===== src/rtl/msg_display_pkg.sv =====
// Shared types, character codes and seven-segment glyphs for the message scroller.
package msg_display_pkg;

  typedef logic [4:0] char_code_t;

  // Named character codes; 0-9 are the decimal digits themselves
  localparam char_code_t CHAR_A     = 5'd10;
  localparam char_code_t CHAR_B     = 5'd11;
  localparam char_code_t CHAR_C     = 5'd12;
  localparam char_code_t CHAR_D     = 5'd13;
  localparam char_code_t CHAR_E     = 5'd14;
  localparam char_code_t CHAR_F     = 5'd15;
  localparam char_code_t CHAR_H     = 5'd16;
  localparam char_code_t CHAR_L     = 5'd17;
  localparam char_code_t CHAR_O     = 5'd18;
  localparam char_code_t CHAR_P     = 5'd19;
  localparam char_code_t CHAR_R     = 5'd20;
  localparam char_code_t CHAR_U     = 5'd21;
  localparam char_code_t CHAR_Y     = 5'd22;
  localparam char_code_t CHAR_DASH  = 5'd23;
  localparam char_code_t CHAR_BLANK = 5'd31;

  // Active-low glyphs, bit order {g,f,e,d,c,b,a}
  localparam logic [6:0] SEG_BLANK = 7'h7F;
  localparam logic [6:0] SEG_DASH  = 7'h3F;
  localparam logic [6:0] SEG_ZERO  = 7'h40;
  localparam logic [6:0] SEG_ONE   = 7'h79;
  localparam logic [6:0] SEG_E     = 7'h06;
  localparam logic [6:0] SEG_H     = 7'h09;
  localparam logic [6:0] SEG_L     = 7'h47;

  typedef enum logic [1:0] {
    IDLE   = 2'd0,
    SCROLL = 2'd1,
    PAUSE  = 2'd2
  } scroll_state_t;

  // Codes 24-31 (and anything unlisted) render as blank
  function automatic logic [6:0] char_to_seg(input char_code_t code);
    logic [6:0] seg;
    case (code)
      5'd0:       seg = SEG_ZERO;
      5'd1:       seg = SEG_ONE;
      5'd2:       seg = 7'h24;
      5'd3:       seg = 7'h30;
      5'd4:       seg = 7'h19;
      5'd5:       seg = 7'h12;
      5'd6:       seg = 7'h02;
      5'd7:       seg = 7'h78;
      5'd8:       seg = 7'h00;
      5'd9:       seg = 7'h10;
      CHAR_A:     seg = 7'h08;
      CHAR_B:     seg = 7'h03;
      CHAR_C:     seg = 7'h46;
      CHAR_D:     seg = 7'h21;
      CHAR_E:     seg = SEG_E;
      CHAR_F:     seg = 7'h0E;
      CHAR_H:     seg = SEG_H;
      CHAR_L:     seg = SEG_L;
      CHAR_O:     seg = 7'h23;
      CHAR_P:     seg = 7'h0C;
      CHAR_R:     seg = 7'h2F;
      CHAR_U:     seg = 7'h41;
      CHAR_Y:     seg = 7'h11;
      CHAR_DASH:  seg = SEG_DASH;
      default:    seg = SEG_BLANK;
    endcase
    return seg;
  endfunction

endpackage


===== src/rtl/seg_decoder.sv =====
// Combinational character-code to active-low seven-segment glyph mapping.
module seg_decoder
  import msg_display_pkg::*;
(
  input  char_code_t  char_code,
  output logic [6:0]  seg
);

  assign seg = char_to_seg(char_code);

endmodule


===== src/rtl/message_scroller.sv =====
// Scrolls a runtime-writable character message across a row of seven-segment digits.
// step_clk is only ever sampled as data; every flop runs on clk_in.
module message_scroller
  import msg_display_pkg::*;
#(
  parameter int MSG_LEN     = 16,
  parameter int NUM_DIGITS  = 6,
  parameter int PAUSE_STEPS = 2
) (
  input  logic                    clk_in,
  input  logic                    reset,
  input  logic                    step_clk,
  input  logic                    enable,
  input  logic                    dir,
  input  logic                    char_wr_en,
  input  logic [3:0]              char_wr_addr,
  input  char_code_t              char_wr_data,
  output logic [7*NUM_DIGITS-1:0] seg_out,
  output logic [3:0]              pos,
  output logic                    wrap,
  output logic                    busy
);

  localparam int         CNT_W    = (PAUSE_STEPS < 2) ? 1 : $clog2(PAUSE_STEPS + 1);
  localparam logic [3:0] LAST_POS = 4'(MSG_LEN - 1);

  logic             step_s1_reg, step_s2_reg, step_s3_reg;
  logic             step_tick;
  char_code_t       msg_reg [MSG_LEN];
  scroll_state_t    state_reg, state_next;
  logic [3:0]       pos_reg, pos_next;
  logic [3:0]       pos_step;
  logic             pos_wraps;
  logic [CNT_W-1:0] pause_cnt_reg, pause_cnt_next;
  logic             wrap_reg, wrap_next;

  // Two-flop synchronizer plus a third flop for rising-edge detection
  always_ff @(posedge clk_in or negedge reset) begin
    if (!reset) begin
      step_s1_reg <= 1'b0;
      step_s2_reg <= 1'b0;
      step_s3_reg <= 1'b0;
    end else begin
      step_s1_reg <= step_clk;
      step_s2_reg <= step_s1_reg;
      step_s3_reg <= step_s2_reg;
    end
  end

  assign step_tick = step_s2_reg & ~step_s3_reg;

  // Message store; an address beyond the message matches no cell and is dropped
  always_ff @(posedge clk_in or negedge reset) begin
    if (!reset) begin
      for (int i = 0; i < MSG_LEN; i++) msg_reg[i] <= CHAR_BLANK;
    end else begin
      for (int i = 0; i < MSG_LEN; i++) begin
        if (char_wr_en && (char_wr_addr == 4'(i))) msg_reg[i] <= char_wr_data;
      end
    end
  end

  // Neighbouring position in the current direction, with wrap detection
  always_comb begin
    pos_wraps = dir ? (pos_reg == 4'd0) : (pos_reg == LAST_POS);
    if (dir) pos_step = pos_wraps ? LAST_POS : pos_reg - 4'd1;
    else     pos_step = pos_wraps ? 4'd0     : pos_reg + 4'd1;
  end

  // Scroll FSM: enable low overrides everything; ticks move pos or count pause
  always_comb begin
    state_next     = state_reg;
    pos_next       = pos_reg;
    pause_cnt_next = pause_cnt_reg;
    wrap_next      = 1'b0;
    if (!enable) begin
      state_next     = IDLE;
      pause_cnt_next = '0;
    end else begin
      case (state_reg)
        IDLE: state_next = SCROLL;
        SCROLL: begin
          if (step_tick) begin
            pos_next = pos_step;
            if (pos_wraps) begin
              wrap_next = 1'b1;
              if (PAUSE_STEPS > 0) begin
                state_next     = PAUSE;
                pause_cnt_next = '0;
              end
            end
          end
        end
        PAUSE: begin
          if (step_tick) begin
            // Leaving on the tick that would bring the count to PAUSE_STEPS
            if (pause_cnt_reg == CNT_W'(PAUSE_STEPS - 1)) begin
              state_next     = SCROLL;
              pause_cnt_next = '0;
            end else begin
              pause_cnt_next = pause_cnt_reg + 1'b1;
            end
          end
        end
        default: state_next = IDLE;
      endcase
    end
  end

  // FSM, position, pause counter and wrap pulse registers
  always_ff @(posedge clk_in or negedge reset) begin
    if (!reset) begin
      state_reg     <= IDLE;
      pos_reg       <= 4'd0;
      pause_cnt_reg <= '0;
      wrap_reg      <= 1'b0;
    end else begin
      state_reg     <= state_next;
      pos_reg       <= pos_next;
      pause_cnt_reg <= pause_cnt_next;
      wrap_reg      <= wrap_next;
    end
  end

  // One decoder per digit; leftmost digit shows msg[pos], each to its right the next index
  for (genvar gi = 0; gi < NUM_DIGITS; gi++) begin : g_digit
    localparam logic [4:0] OFFSET = 5'(NUM_DIGITS - 1 - gi);
    logic [4:0] idx_sum;
    logic [3:0] idx;
    logic [6:0] seg_next;
    logic [6:0] seg_reg;

    assign idx_sum = {1'b0, pos_reg} + OFFSET;
    assign idx     = (idx_sum >= 5'(MSG_LEN)) ? 4'(idx_sum - 5'(MSG_LEN)) : idx_sum[3:0];

    seg_decoder u_seg_decoder (
      .char_code (msg_reg[idx]),
      .seg       (seg_next)
    );

    // Registered glyph, refreshed every cycle so writes show up one cycle later
    always_ff @(posedge clk_in or negedge reset) begin
      if (!reset) seg_reg <= SEG_BLANK;
      else        seg_reg <= seg_next;
    end

    assign seg_out[7*gi +: 7] = seg_reg;
  end

  assign pos  = pos_reg;
  assign wrap = wrap_reg;
  assign busy = (state_reg != IDLE);

endmodule


===== config.mk =====
export PLATFORM = ihp-sg13g2
export DESIGN_NAME = message_scroller
export DESIGN_NICKNAME = d
export VERILOG_FILES = /design/src/rtl/msg_display_pkg.sv /design/src/rtl/seg_decoder.sv /design/src/rtl/message_scroller.sv
export SDC_FILE = /design/constraint.sdc
export NUM_CORES = 1
export LEC_CHECK = 0
export BUFFER_PORTS_ARGS = -buffer_cell sg13g2_buf_4
export CAP_MARGIN = 40
export CORE_UTILIZATION = 51
export DETAILED_ROUTE_END_ITERATION = 16
export GPL_TIMING_DRIVEN = 0
export PLACE_DENSITY = 0.72
export REMOVE_ABC_BUFFERS = 1
export SYNTH_ARGS = -nofsm -noshare
export SYNTH_HDL_FRONTEND = slang
export SYNTH_SLANG_ARGS = --single-unit

===== constraint.sdc =====
create_clock -name clk_in -period 1.7 [get_ports clk_in]
set_clock_uncertainty 0.1 [all_clocks]
set_input_delay 0.17 -clock clk_in [delete_from_list [all_inputs] [get_ports clk_in]]
set_output_delay 0.17 -clock clk_in [all_outputs]
set_load 0.02 [all_outputs]

==> results of run 1 <==
metrics by stage:
stage / utilization [%] / cell area (um2) / worst slack [ps]
after floorplan: - / 16600 / -2370
after global placement: 50.5 / 17500 / -3320
after detailed placement: 53.6 / 18600 / -1370
after CTS: 66.1 / 22900 / -186
after global routing: 68.4 / 23700 / -378
final: 68.4 / 23700 / -267
cell usage after synthesis (6+ instances only):
master      n
a21o_1      8
a21oi_1    64
a221oi_1   26
a22oi_1    20
and2_1     16
buf_1      37
buf_2      27
buf_4      15
buf_8      17
dfrbpq_1  134
inv_1      78
mux2_1     31
mux4_1     82
nand2_1   157
nand2b_1   20
nand3_1    30
nand4_1     6
nor2_1     60
nor2b_1    13
nor3_1     18
nor4_1      6
o21ai_1   144
or2_1      13
xnor2_1    18
final cells by class:
cell class                      count  area [um2]  share of cell area, %
Multi-Input combinational cell    758       10000                   42.2
Sequential cell                   134        6570                   27.7
Timing Repair Buffer              372        5090                   21.4
Clock buffer                       49        1500                   6.34
Inverter                           82         517                   2.18
Clock inverter                      6        32.7                  0.138
worst max path at each step:
stage	cells after the start	end	slack (ps)	from
final	13	g_digit[2].seg_reg[4]$_DFF_PN1_	-270	pos[1]$_DFFE_PN0P_
after global routing	13	g_digit[2].seg_reg[4]$_DFF_PN1_	-380	pos[1]$_DFFE_PN0P_
after CTS	13	g_digit[4].seg_reg[3]$_DFF_PN1_	-190	pos[2]$_DFFE_PN0P_
after detailed placement	13	g_digit[4].seg_reg[1]$_DFF_PN1_	-1370	pos[2]$_DFFE_PN0P_
after floorplan	8	g_digit[0].seg_reg[5]$_DFF_PN1_	-2370	pos[0]$_DFFE_PN0P_
after global placement	8	g_digit[0].seg_reg[5]$_DFF_PN1_	-3320	pos[0]$_DFFE_PN0P_
worst register-to-register path: cells and delay by family (launching register included):
family | cells | stage delay (ps)
simple gates | 3 | 260
mux | 1 | 170
compound gates | 3 | 390
flops | 1 | 230
buf+inv | 5 | 530
xor+xnor | 1 | 130
layer usage:
layer	global-route usage [%]	share of wire, %	vias up
Metal5	0	0.54	-
Metal4	1.51	14	40
Metal3	17.8	40	921
Metal2	29.8	45	4870
Metal1	-	-	4651
what timing repair did:
action,4_1_cts,5_1_grt
endpoints found under the setup margin,46,44
pin swaps,73,66
setup buffers,119,46
resized for setup,291,83
hold buffers,9,0
hold endpoints to repair,15,0
cells by family after synthesis:
group                  after synthesis
multiplexers                       113
flip-flops                         134
AND/OR/NAND/NOR                    359
buffers and inverters              182
AO/OA/AOI/OAI                      263
XOR/XNOR                            23
==> results by stage, run 1 <==
Outcome:
- The final reports fail on max-fanout violations, negative setup slack.
- The run finished, with violations left.

Drt:
- The wire length on Metal3 is 19900 um.
- The wire length per cell after detailed routing is 35.1 um.
- The routed design has 49200 um of wire.
- Detailed routing placed a total of 6690 um of wire on Metal4.
- For this block, the initial DRC count from the detailed router was 1192.
- The first detailed-routing pass took 5 iterations.
- For this block, wires on Metal2 add up to 22300 um.
- The number of nets still failing antenna checks after routing is 0.
- The number of vias after detailed routing is 10500.
- After detailed routing, the number of vias per cell comes to 7.48.
- After detailed routing, the number of remaining DRC violations is 0.

GRT:
- The initial antenna violation count is 0.
- The via count of the first global-routing pass is 9482.
- Summed over all layers, the global routing overflow is 0.
- Across every metal layer, demand over resource in global routing totals 11.9%.
- The first global-routing pass estimated 68300 um of wire.
- Entering global routing, the biggest net connects 17 pins.

Synthesis:
- Dividing the synthesized area by the synthesized cell count gives 16.7 um2.
- After synthesis the netlist holds a flip-flop and latch count of 134.
- After synthesis, the largest family of logic cells by area is multiplexers.
- The synthesized netlist devotes 16.6% of its cell area to simple gates.
- The number of instances in the synthesized netlist is 1074.
- By area the synthesized netlist is led by dfrbpq_1 37%, mux4_1 17%, o21ai_1 7.3%.
- The count of warnings emitted by yosys is 1.
- The leading register cell type out of synthesis is dfrbpq_1.
- The mapped netlist covers 17900 um2.
- The post-synthesis xor/xnor area fraction is 1.86%.
- Multiplexer cells account for 20.6% of the synthesized area.
- Summing the areas of all compound-gate instances in the mapped netlist gives 14.5% of the synthesized area.
- The leading area contributor after synthesis is dfrbpq_1.
- The count of distinct cell types in the synthesized netlist is 38.
- The top-area cell type share of the netlist area is 36.6%.
- The share of the Yosys chip area taken by registers is 36.6%.

Finish:
- Of the cells placed in the final design, the portion with a size suffix greater than 1 is 26.5%.
- In the layout the commonest cells are 160 x buf_1, 144 x o21ai_1, 136 x nand2_1, 130 x dfrbpq_1, 88 x buf_8.
- The final net count is 1412.
- The number of flip-flops under the largest register name is 80.
- The number of inserted diodes is 0.
- The signed area change from the synthesized netlist to the final layout is 32.3%.
- The most frequent standard cell in the layout excluding fill and tap cells is buf_1.
- The post-route non-filler standard cell count is 1401.
- The fill cell instance count of the final layout is 1388.

Clock tree:
- CTS saw 134 sinks.
- CTS built an H-tree with a depth of 5.
- The CTS tree is built.
- The clock input transition at the sequential cells of the worst setup and hold paths is 30 ps.
- The clock tree buffer depth is 3.
- TritonCTS created 49 clock buffers.
- For the worst-skew pair, the clock arrives at the later sink with an insertion delay of 380 ps.
- The tree is rooted in a buf_8.

Worst setup path:
- The critical path goes through buf_8 -> buf_16 -> o21ai_1 -> xnor2_1 -> buf_2 -> buf_1 -> mux4_1 -> nand2_2 -> nand2_2 -> buf_8 -> nand2_1 -> o21ai_1 -> a221oi_1.
- The cell with the largest stage delay on the worst path is dfrbpq_2.
- For this run, the slowest stage of the critical path takes 230 ps.
- The startpoint of the most critical register-to-register path is pos[1]$_DFFE_PN0P_.
- The critical path is of the register to register type.
- For flop-to-flop paths, the worst setup slack is -270 ps.
- In this design, the largest share of critical-path delay is due to buffers and inverters.
- Data on the critical path arrives at its endpoint at 2100 ps.
- STA classifies the critical path endpoint as a register.
- The critical path required time is 1830 ps.
- The endpoint of the most critical register-to-register path is g_digit[2].seg_reg[4]$_DFF_PN1_.
- The nature of the critical path startpoint is a register.
- The highest net fanout along the worst path is 8.
- The number of cell instances on the worst register-to-register path is 13.
- The critical path contains buffers and inverters numbering 5 combined.

STA:
- In the post-route analysis, the smallest setup slack over all paths is -267 ps.
- The final count of pins violating max slew is 0.
- The count of endpoints failing hold in the final timing report came to 0.
- The worst slew slack as a fraction of its limit is 63.2%.
- The worst path in the final design needs a cycle of 1970 ps, including I/O delays and setup.
- Setup repair after global routing could not meet its margin everywhere.
- The slew at the pin closest to its max-slew limit is 923 ps.
- The share of the cycle needed by the critical path after routing is 116%.
- The worst hold margin is 44.0 ps.
- The number of max-fanout violations in the final report is 1.
- For this run, the top clock speed supported by timing is 0.508 GHz.
- Setup total negative slack on the finished layout was measured at -7570 ps.
- The count of endpoints failing setup in the final report is 42.

Worst hold path:
- The path with the worst hold slack has its endpoint at msg_reg[71]$_DFFE_PN1P_.
- The number of stages on the worst hold path is 3.
- The class of the worst hold path is input port to register.
- The worst hold path begins at char_wr_data[1].

Floorplanning:
- The chip height is 222 um.
- Once the floorplan was initialized, standard cells occupied 51.7% of the core.
- Measured along the x axis, the die boundary spans 222 um.
- Row generation in the floorplan step produced 49 rows.
- The die covers 49500 um2.
- The total core area is 34700 um2.
- For this design the top-level I/O count stands at 63.
- The design received a total of 0 well taps at floorplan.

Place:
- In this run the tool buffered the top-level ports with 62 buffer cells.
- The routability congestion estimate is 0.505.
- The number of placed instances, taps included, is 1184.
- The wire-length estimate of the detail-placed layout is 30000 um.

Flow run:
- The tool flagged a number of max-cap violations equal to 0.
Power of run 1 is left out: the tool's default activity adds up to more than one toggle a clock period on the data nets, which glitch-free logic cannot reach.
==> inputs of run 2 (changes only) <==
--- a/config.mk
+++ b/config.mk
@@ -11,7 +11,7 @@
 export DETAILED_ROUTE_END_ITERATION = 16
 export GPL_TIMING_DRIVEN = 0
 export PLACE_DENSITY = 0.72
-export REMOVE_ABC_BUFFERS = 1
+export SETUP_SLACK_MARGIN = 0.02
 export SYNTH_ARGS = -nofsm -noshare
 export SYNTH_HDL_FRONTEND = slang
 export SYNTH_SLANG_ARGS = --single-unit
==> run 2 against run 1 <==
First-iteration DRC count down 13%. The flow still finishes with violations (max-fanout violations, negative setup slack). Critical path depth unchanged. Die area unchanged. Wire length up 1.5%. Largest cell class unchanged.
==> results by stage, run 2 (synthesis gave the netlist of run 1 again) <==
Clock tree:
- The clock tree buffer depth is 3 (unchanged).
- The clock input transition at the sequential cells of the worst setup and hold paths is 30 ps (about the same).
- The clock latency on the worst-skew pair is 370 ps (about the same).
- The H-tree depth is 5 (unchanged).
- The TritonCTS buffer count came to 49 (unchanged).
- The tree is rooted in a buf_8.
- The CTS tree is built.
- The number of clock sinks seen by CTS was 134 (unchanged).

GRT:
- The pin count of the biggest net entering global routing is 17 (unchanged).
- The initial antenna violation count is 0 (unchanged).
- The via count of the first global-routing pass is 9990 (+5.4%).
- The total global routing track utilization came to 13.1% (+1.2 points).
- The total overflow reported by the global router is 0 (unchanged).
- The global-route wire length before repair is 73800 um (+8.0%).

Outcome:
- The checks that failed: max-fanout violations, negative setup slack.
- The flow ran to the end, but the final reports show violations.

Finish:
- Leaving out fill and tap cells, the most frequent cell in the layout is buf_1.
- The number of inserted diodes is 0 (unchanged).
- The final net count is 1432 (+1.4%).
- The multi-input gate area in the final layout is 9970 um2 (-0.36%).
- The fraction of layout cells with a size suffix above 1 was 26.2% (-0.25 points).
- Compared with the post-synthesis result, the final layout area differs by 35.0%.
- The fill cell instance count of the final layout is 1447 (+4.3%).
- The area taken by flip-flops and latches was 6570 um2 (unchanged).
- The share of the core filled with cells in the final layout came to 69.8% (+1.4 points).
- The top cell types in the final layout, fill and taps aside, are 163 x buf_1, 144 x nand2_1, 144 x o21ai_1, 130 x dfrbpq_1, 106 x buf_8.
- The number of flip-flops under the largest register name was 80 (unchanged).
- The post-route non-filler standard cell count is 1422 (+1.5%).

STA:
- The smallest setup slack after layout is -441 ps (-174 ps).
- The count of endpoints failing hold in the final timing report came to 0 (unchanged).
- The fmax came to 0.467 GHz (-8.1%).
- The share of the cycle needed by the critical path after routing came to 126% (+10 points).
- The post-route minimum period is 2140 ps (+174 ps).
- The number of max-fanout violations in the final report came to 1 (unchanged).
- The worst slew slack as a fraction of its limit is 75.0% (+12 points).
- Setup repair after global routing could not meet its margin everywhere.
- The worst hold margin was 96.1 ps (+52.1 ps).
- The slew at the pin closest to its max-slew limit came to 626 ps (-297 ps).
- The count of endpoints failing setup in the final report is 45 (+7.1%).
- The accumulated negative setup slack came to -13450 ps (-5880 ps).
- The final count of pins violating max slew was 0 (unchanged).

Drt:
- The wire length on Metal2 is 23300 um (+4.2%).
- The number of search-and-repair iterations in the first detailed-routing pass is 5 (unchanged).
- The number of remaining DRC errors is 0 (unchanged).
- The amount of wire on Metal4 after detailed routing is 6780 um (+1.3%).
- The starting DRC count in detailed routing is 1035 (-13%).
- The wire length per cell after detailed routing is 35.1 um (about the same).
- The wire length reported by the detailed router is 50000 um (+1.5%).
- The number of nets still failing antenna checks after routing came to 0 (unchanged).
- The wire length on Metal3 was 19800 um (-0.66%).
- The number of vias after detailed routing came to 10500 (-0.086%).
- The average via count per standard cell is 7.36 (-1.6%).

Worst setup path:
- The cell family with the largest share of critical-path delay is simple AND/OR/NAND/NOR gates.
- The slowest stage of the critical path belongs to the cell nand4_1.
- The number of stages on the worst setup path is 13 (unchanged).
- The data arrival at the endpoint of the critical path is 2270 ps (+170 ps).
- The startpoint of the most critical register-to-register path is pos[2]$_DFFE_PN0P_.
- The number of cell instances on the worst register-to-register path is 13 (unchanged).
- The critical path goes through buf_16 -> buf_16 -> buf_16 -> buf_16 -> nor2b_2 -> nand3_1 -> nand4_1 -> nand4_1 -> buf_2 -> xnor2_1 -> nand2b_1 -> nand3_1 -> a221oi_1.
- The startpoint-to-endpoint class of the critical path is register to register.
- The highest net fanout along the worst path came to 8 (unchanged).
- The worst reg-to-reg setup slack came to -440 ps (-170 ps).
- Counting stages on the worst path, the most repeated cell is buf_16.
- The worst register-to-register path ends at g_digit[3].seg_reg[1]$_DFF_PN1_.
- In this run the worst setup path terminates at g_digit[3].seg_reg[1]$_DFF_PN1_.
- The buffer and inverter count on the worst path is 5 (unchanged).
- STA classifies the critical path endpoint as a register.
- The largest incremental delay on the critical path is 250 ps (+20 ps).
- The critical path required time is 1830 ps (about the same).
- The most critical setup path has its startpoint at pos[2]$_DFFE_PN0P_.
- STA classifies the critical path startpoint as a register.

Place:
- The post-DP HPWL is 33500 um (+12%).
- The routability congestion estimate is 0.542 (+7.3%).
- The cell count after placement came to 1229 (+3.8%).
- The quantity of I/O buffers inserted on ports came to 55 (-11%).

Floorplanning:
- The die area came to 49500 um2 (unchanged).
- The die width is 222 um (unchanged).
- The number of core rows came to 49 (unchanged).
- The starting utilization of the core area is 51.7% (unchanged).
- The chip height is 222 um (unchanged).
- The number of primary I/O pins is 63 (unchanged).
- The total core area is 34700 um2 (unchanged).
- The well tap count is 0 (unchanged).

Worst hold path:
- The worst min-delay path startpoint is step_s1_reg$_DFF_PN0_.
- The class of the worst hold path is register to register.

Flow run:
- The number of violations of the max-capacitance limit is 0 (unchanged).

Synthesis:
- The net count of the mapped netlist is 1089.
==> run 2: stage by stage <==
step / worst slack, ps / instance area, um2
2_1_floorplan: 24.4 / 17900
3_3_place_gp: -300 / 18700
3_5_place_dp: -1330 / 19500
4_1_cts: -256 / 23900
5_1_grt: -501 / 24200
6_report: -441 / 24200
==> run 2: cell type report <==
type,count,area share [%]
inverter,82,1.99
sequential,134,27.2
timing repair buffer,298,16.8
clock inverter,6,0.135
clock buffer,50,6.24
buffer,94,6.42
multi-input combinational,758,41.2
==> run 2: worst min-delay path by stage <==
stage / endpoint / slack [ps] / cells after the start
6_report: step_s2_reg$_DFF_PN0_ / 100 / 0
3_5_place_dp: step_s2_reg$_DFF_PN0_ / 100 / 0
2_1_floorplan: step_s2_reg$_DFF_PN0_ / 80 / 0
3_3_place_gp: step_s2_reg$_DFF_PN0_ / 90 / 0
4_1_cts: msg_reg[71]$_DFFE_PN1P_ / 70 / 5
5_1_grt: step_s2_reg$_DFF_PN0_ / 110 / 0
==> run 2: metal layers <==
| metal | GRT usage, % | vias to the layer above | share of wire (%) |
|---|---|---|---|
| Metal5 | 0 | - | 0.27 |
| Metal4 | 2.72 | 36 | 14 |
| Metal3 | 18.6 | 838 | 40 |
| Metal2 | 33.0 | 4897 | 47 |
| Metal1 | - | 4702 | - |
==> run 2: what timing repair did <==
action                     CTS  global route
setup buffers              123            24
pin swaps                  107            50
hold buffers                 8             0
hold endpoints to repair    36             0
setup endpoints to repair   49            48
gates resized for setup    292            33
Power of run 2 is left out for the same reason.
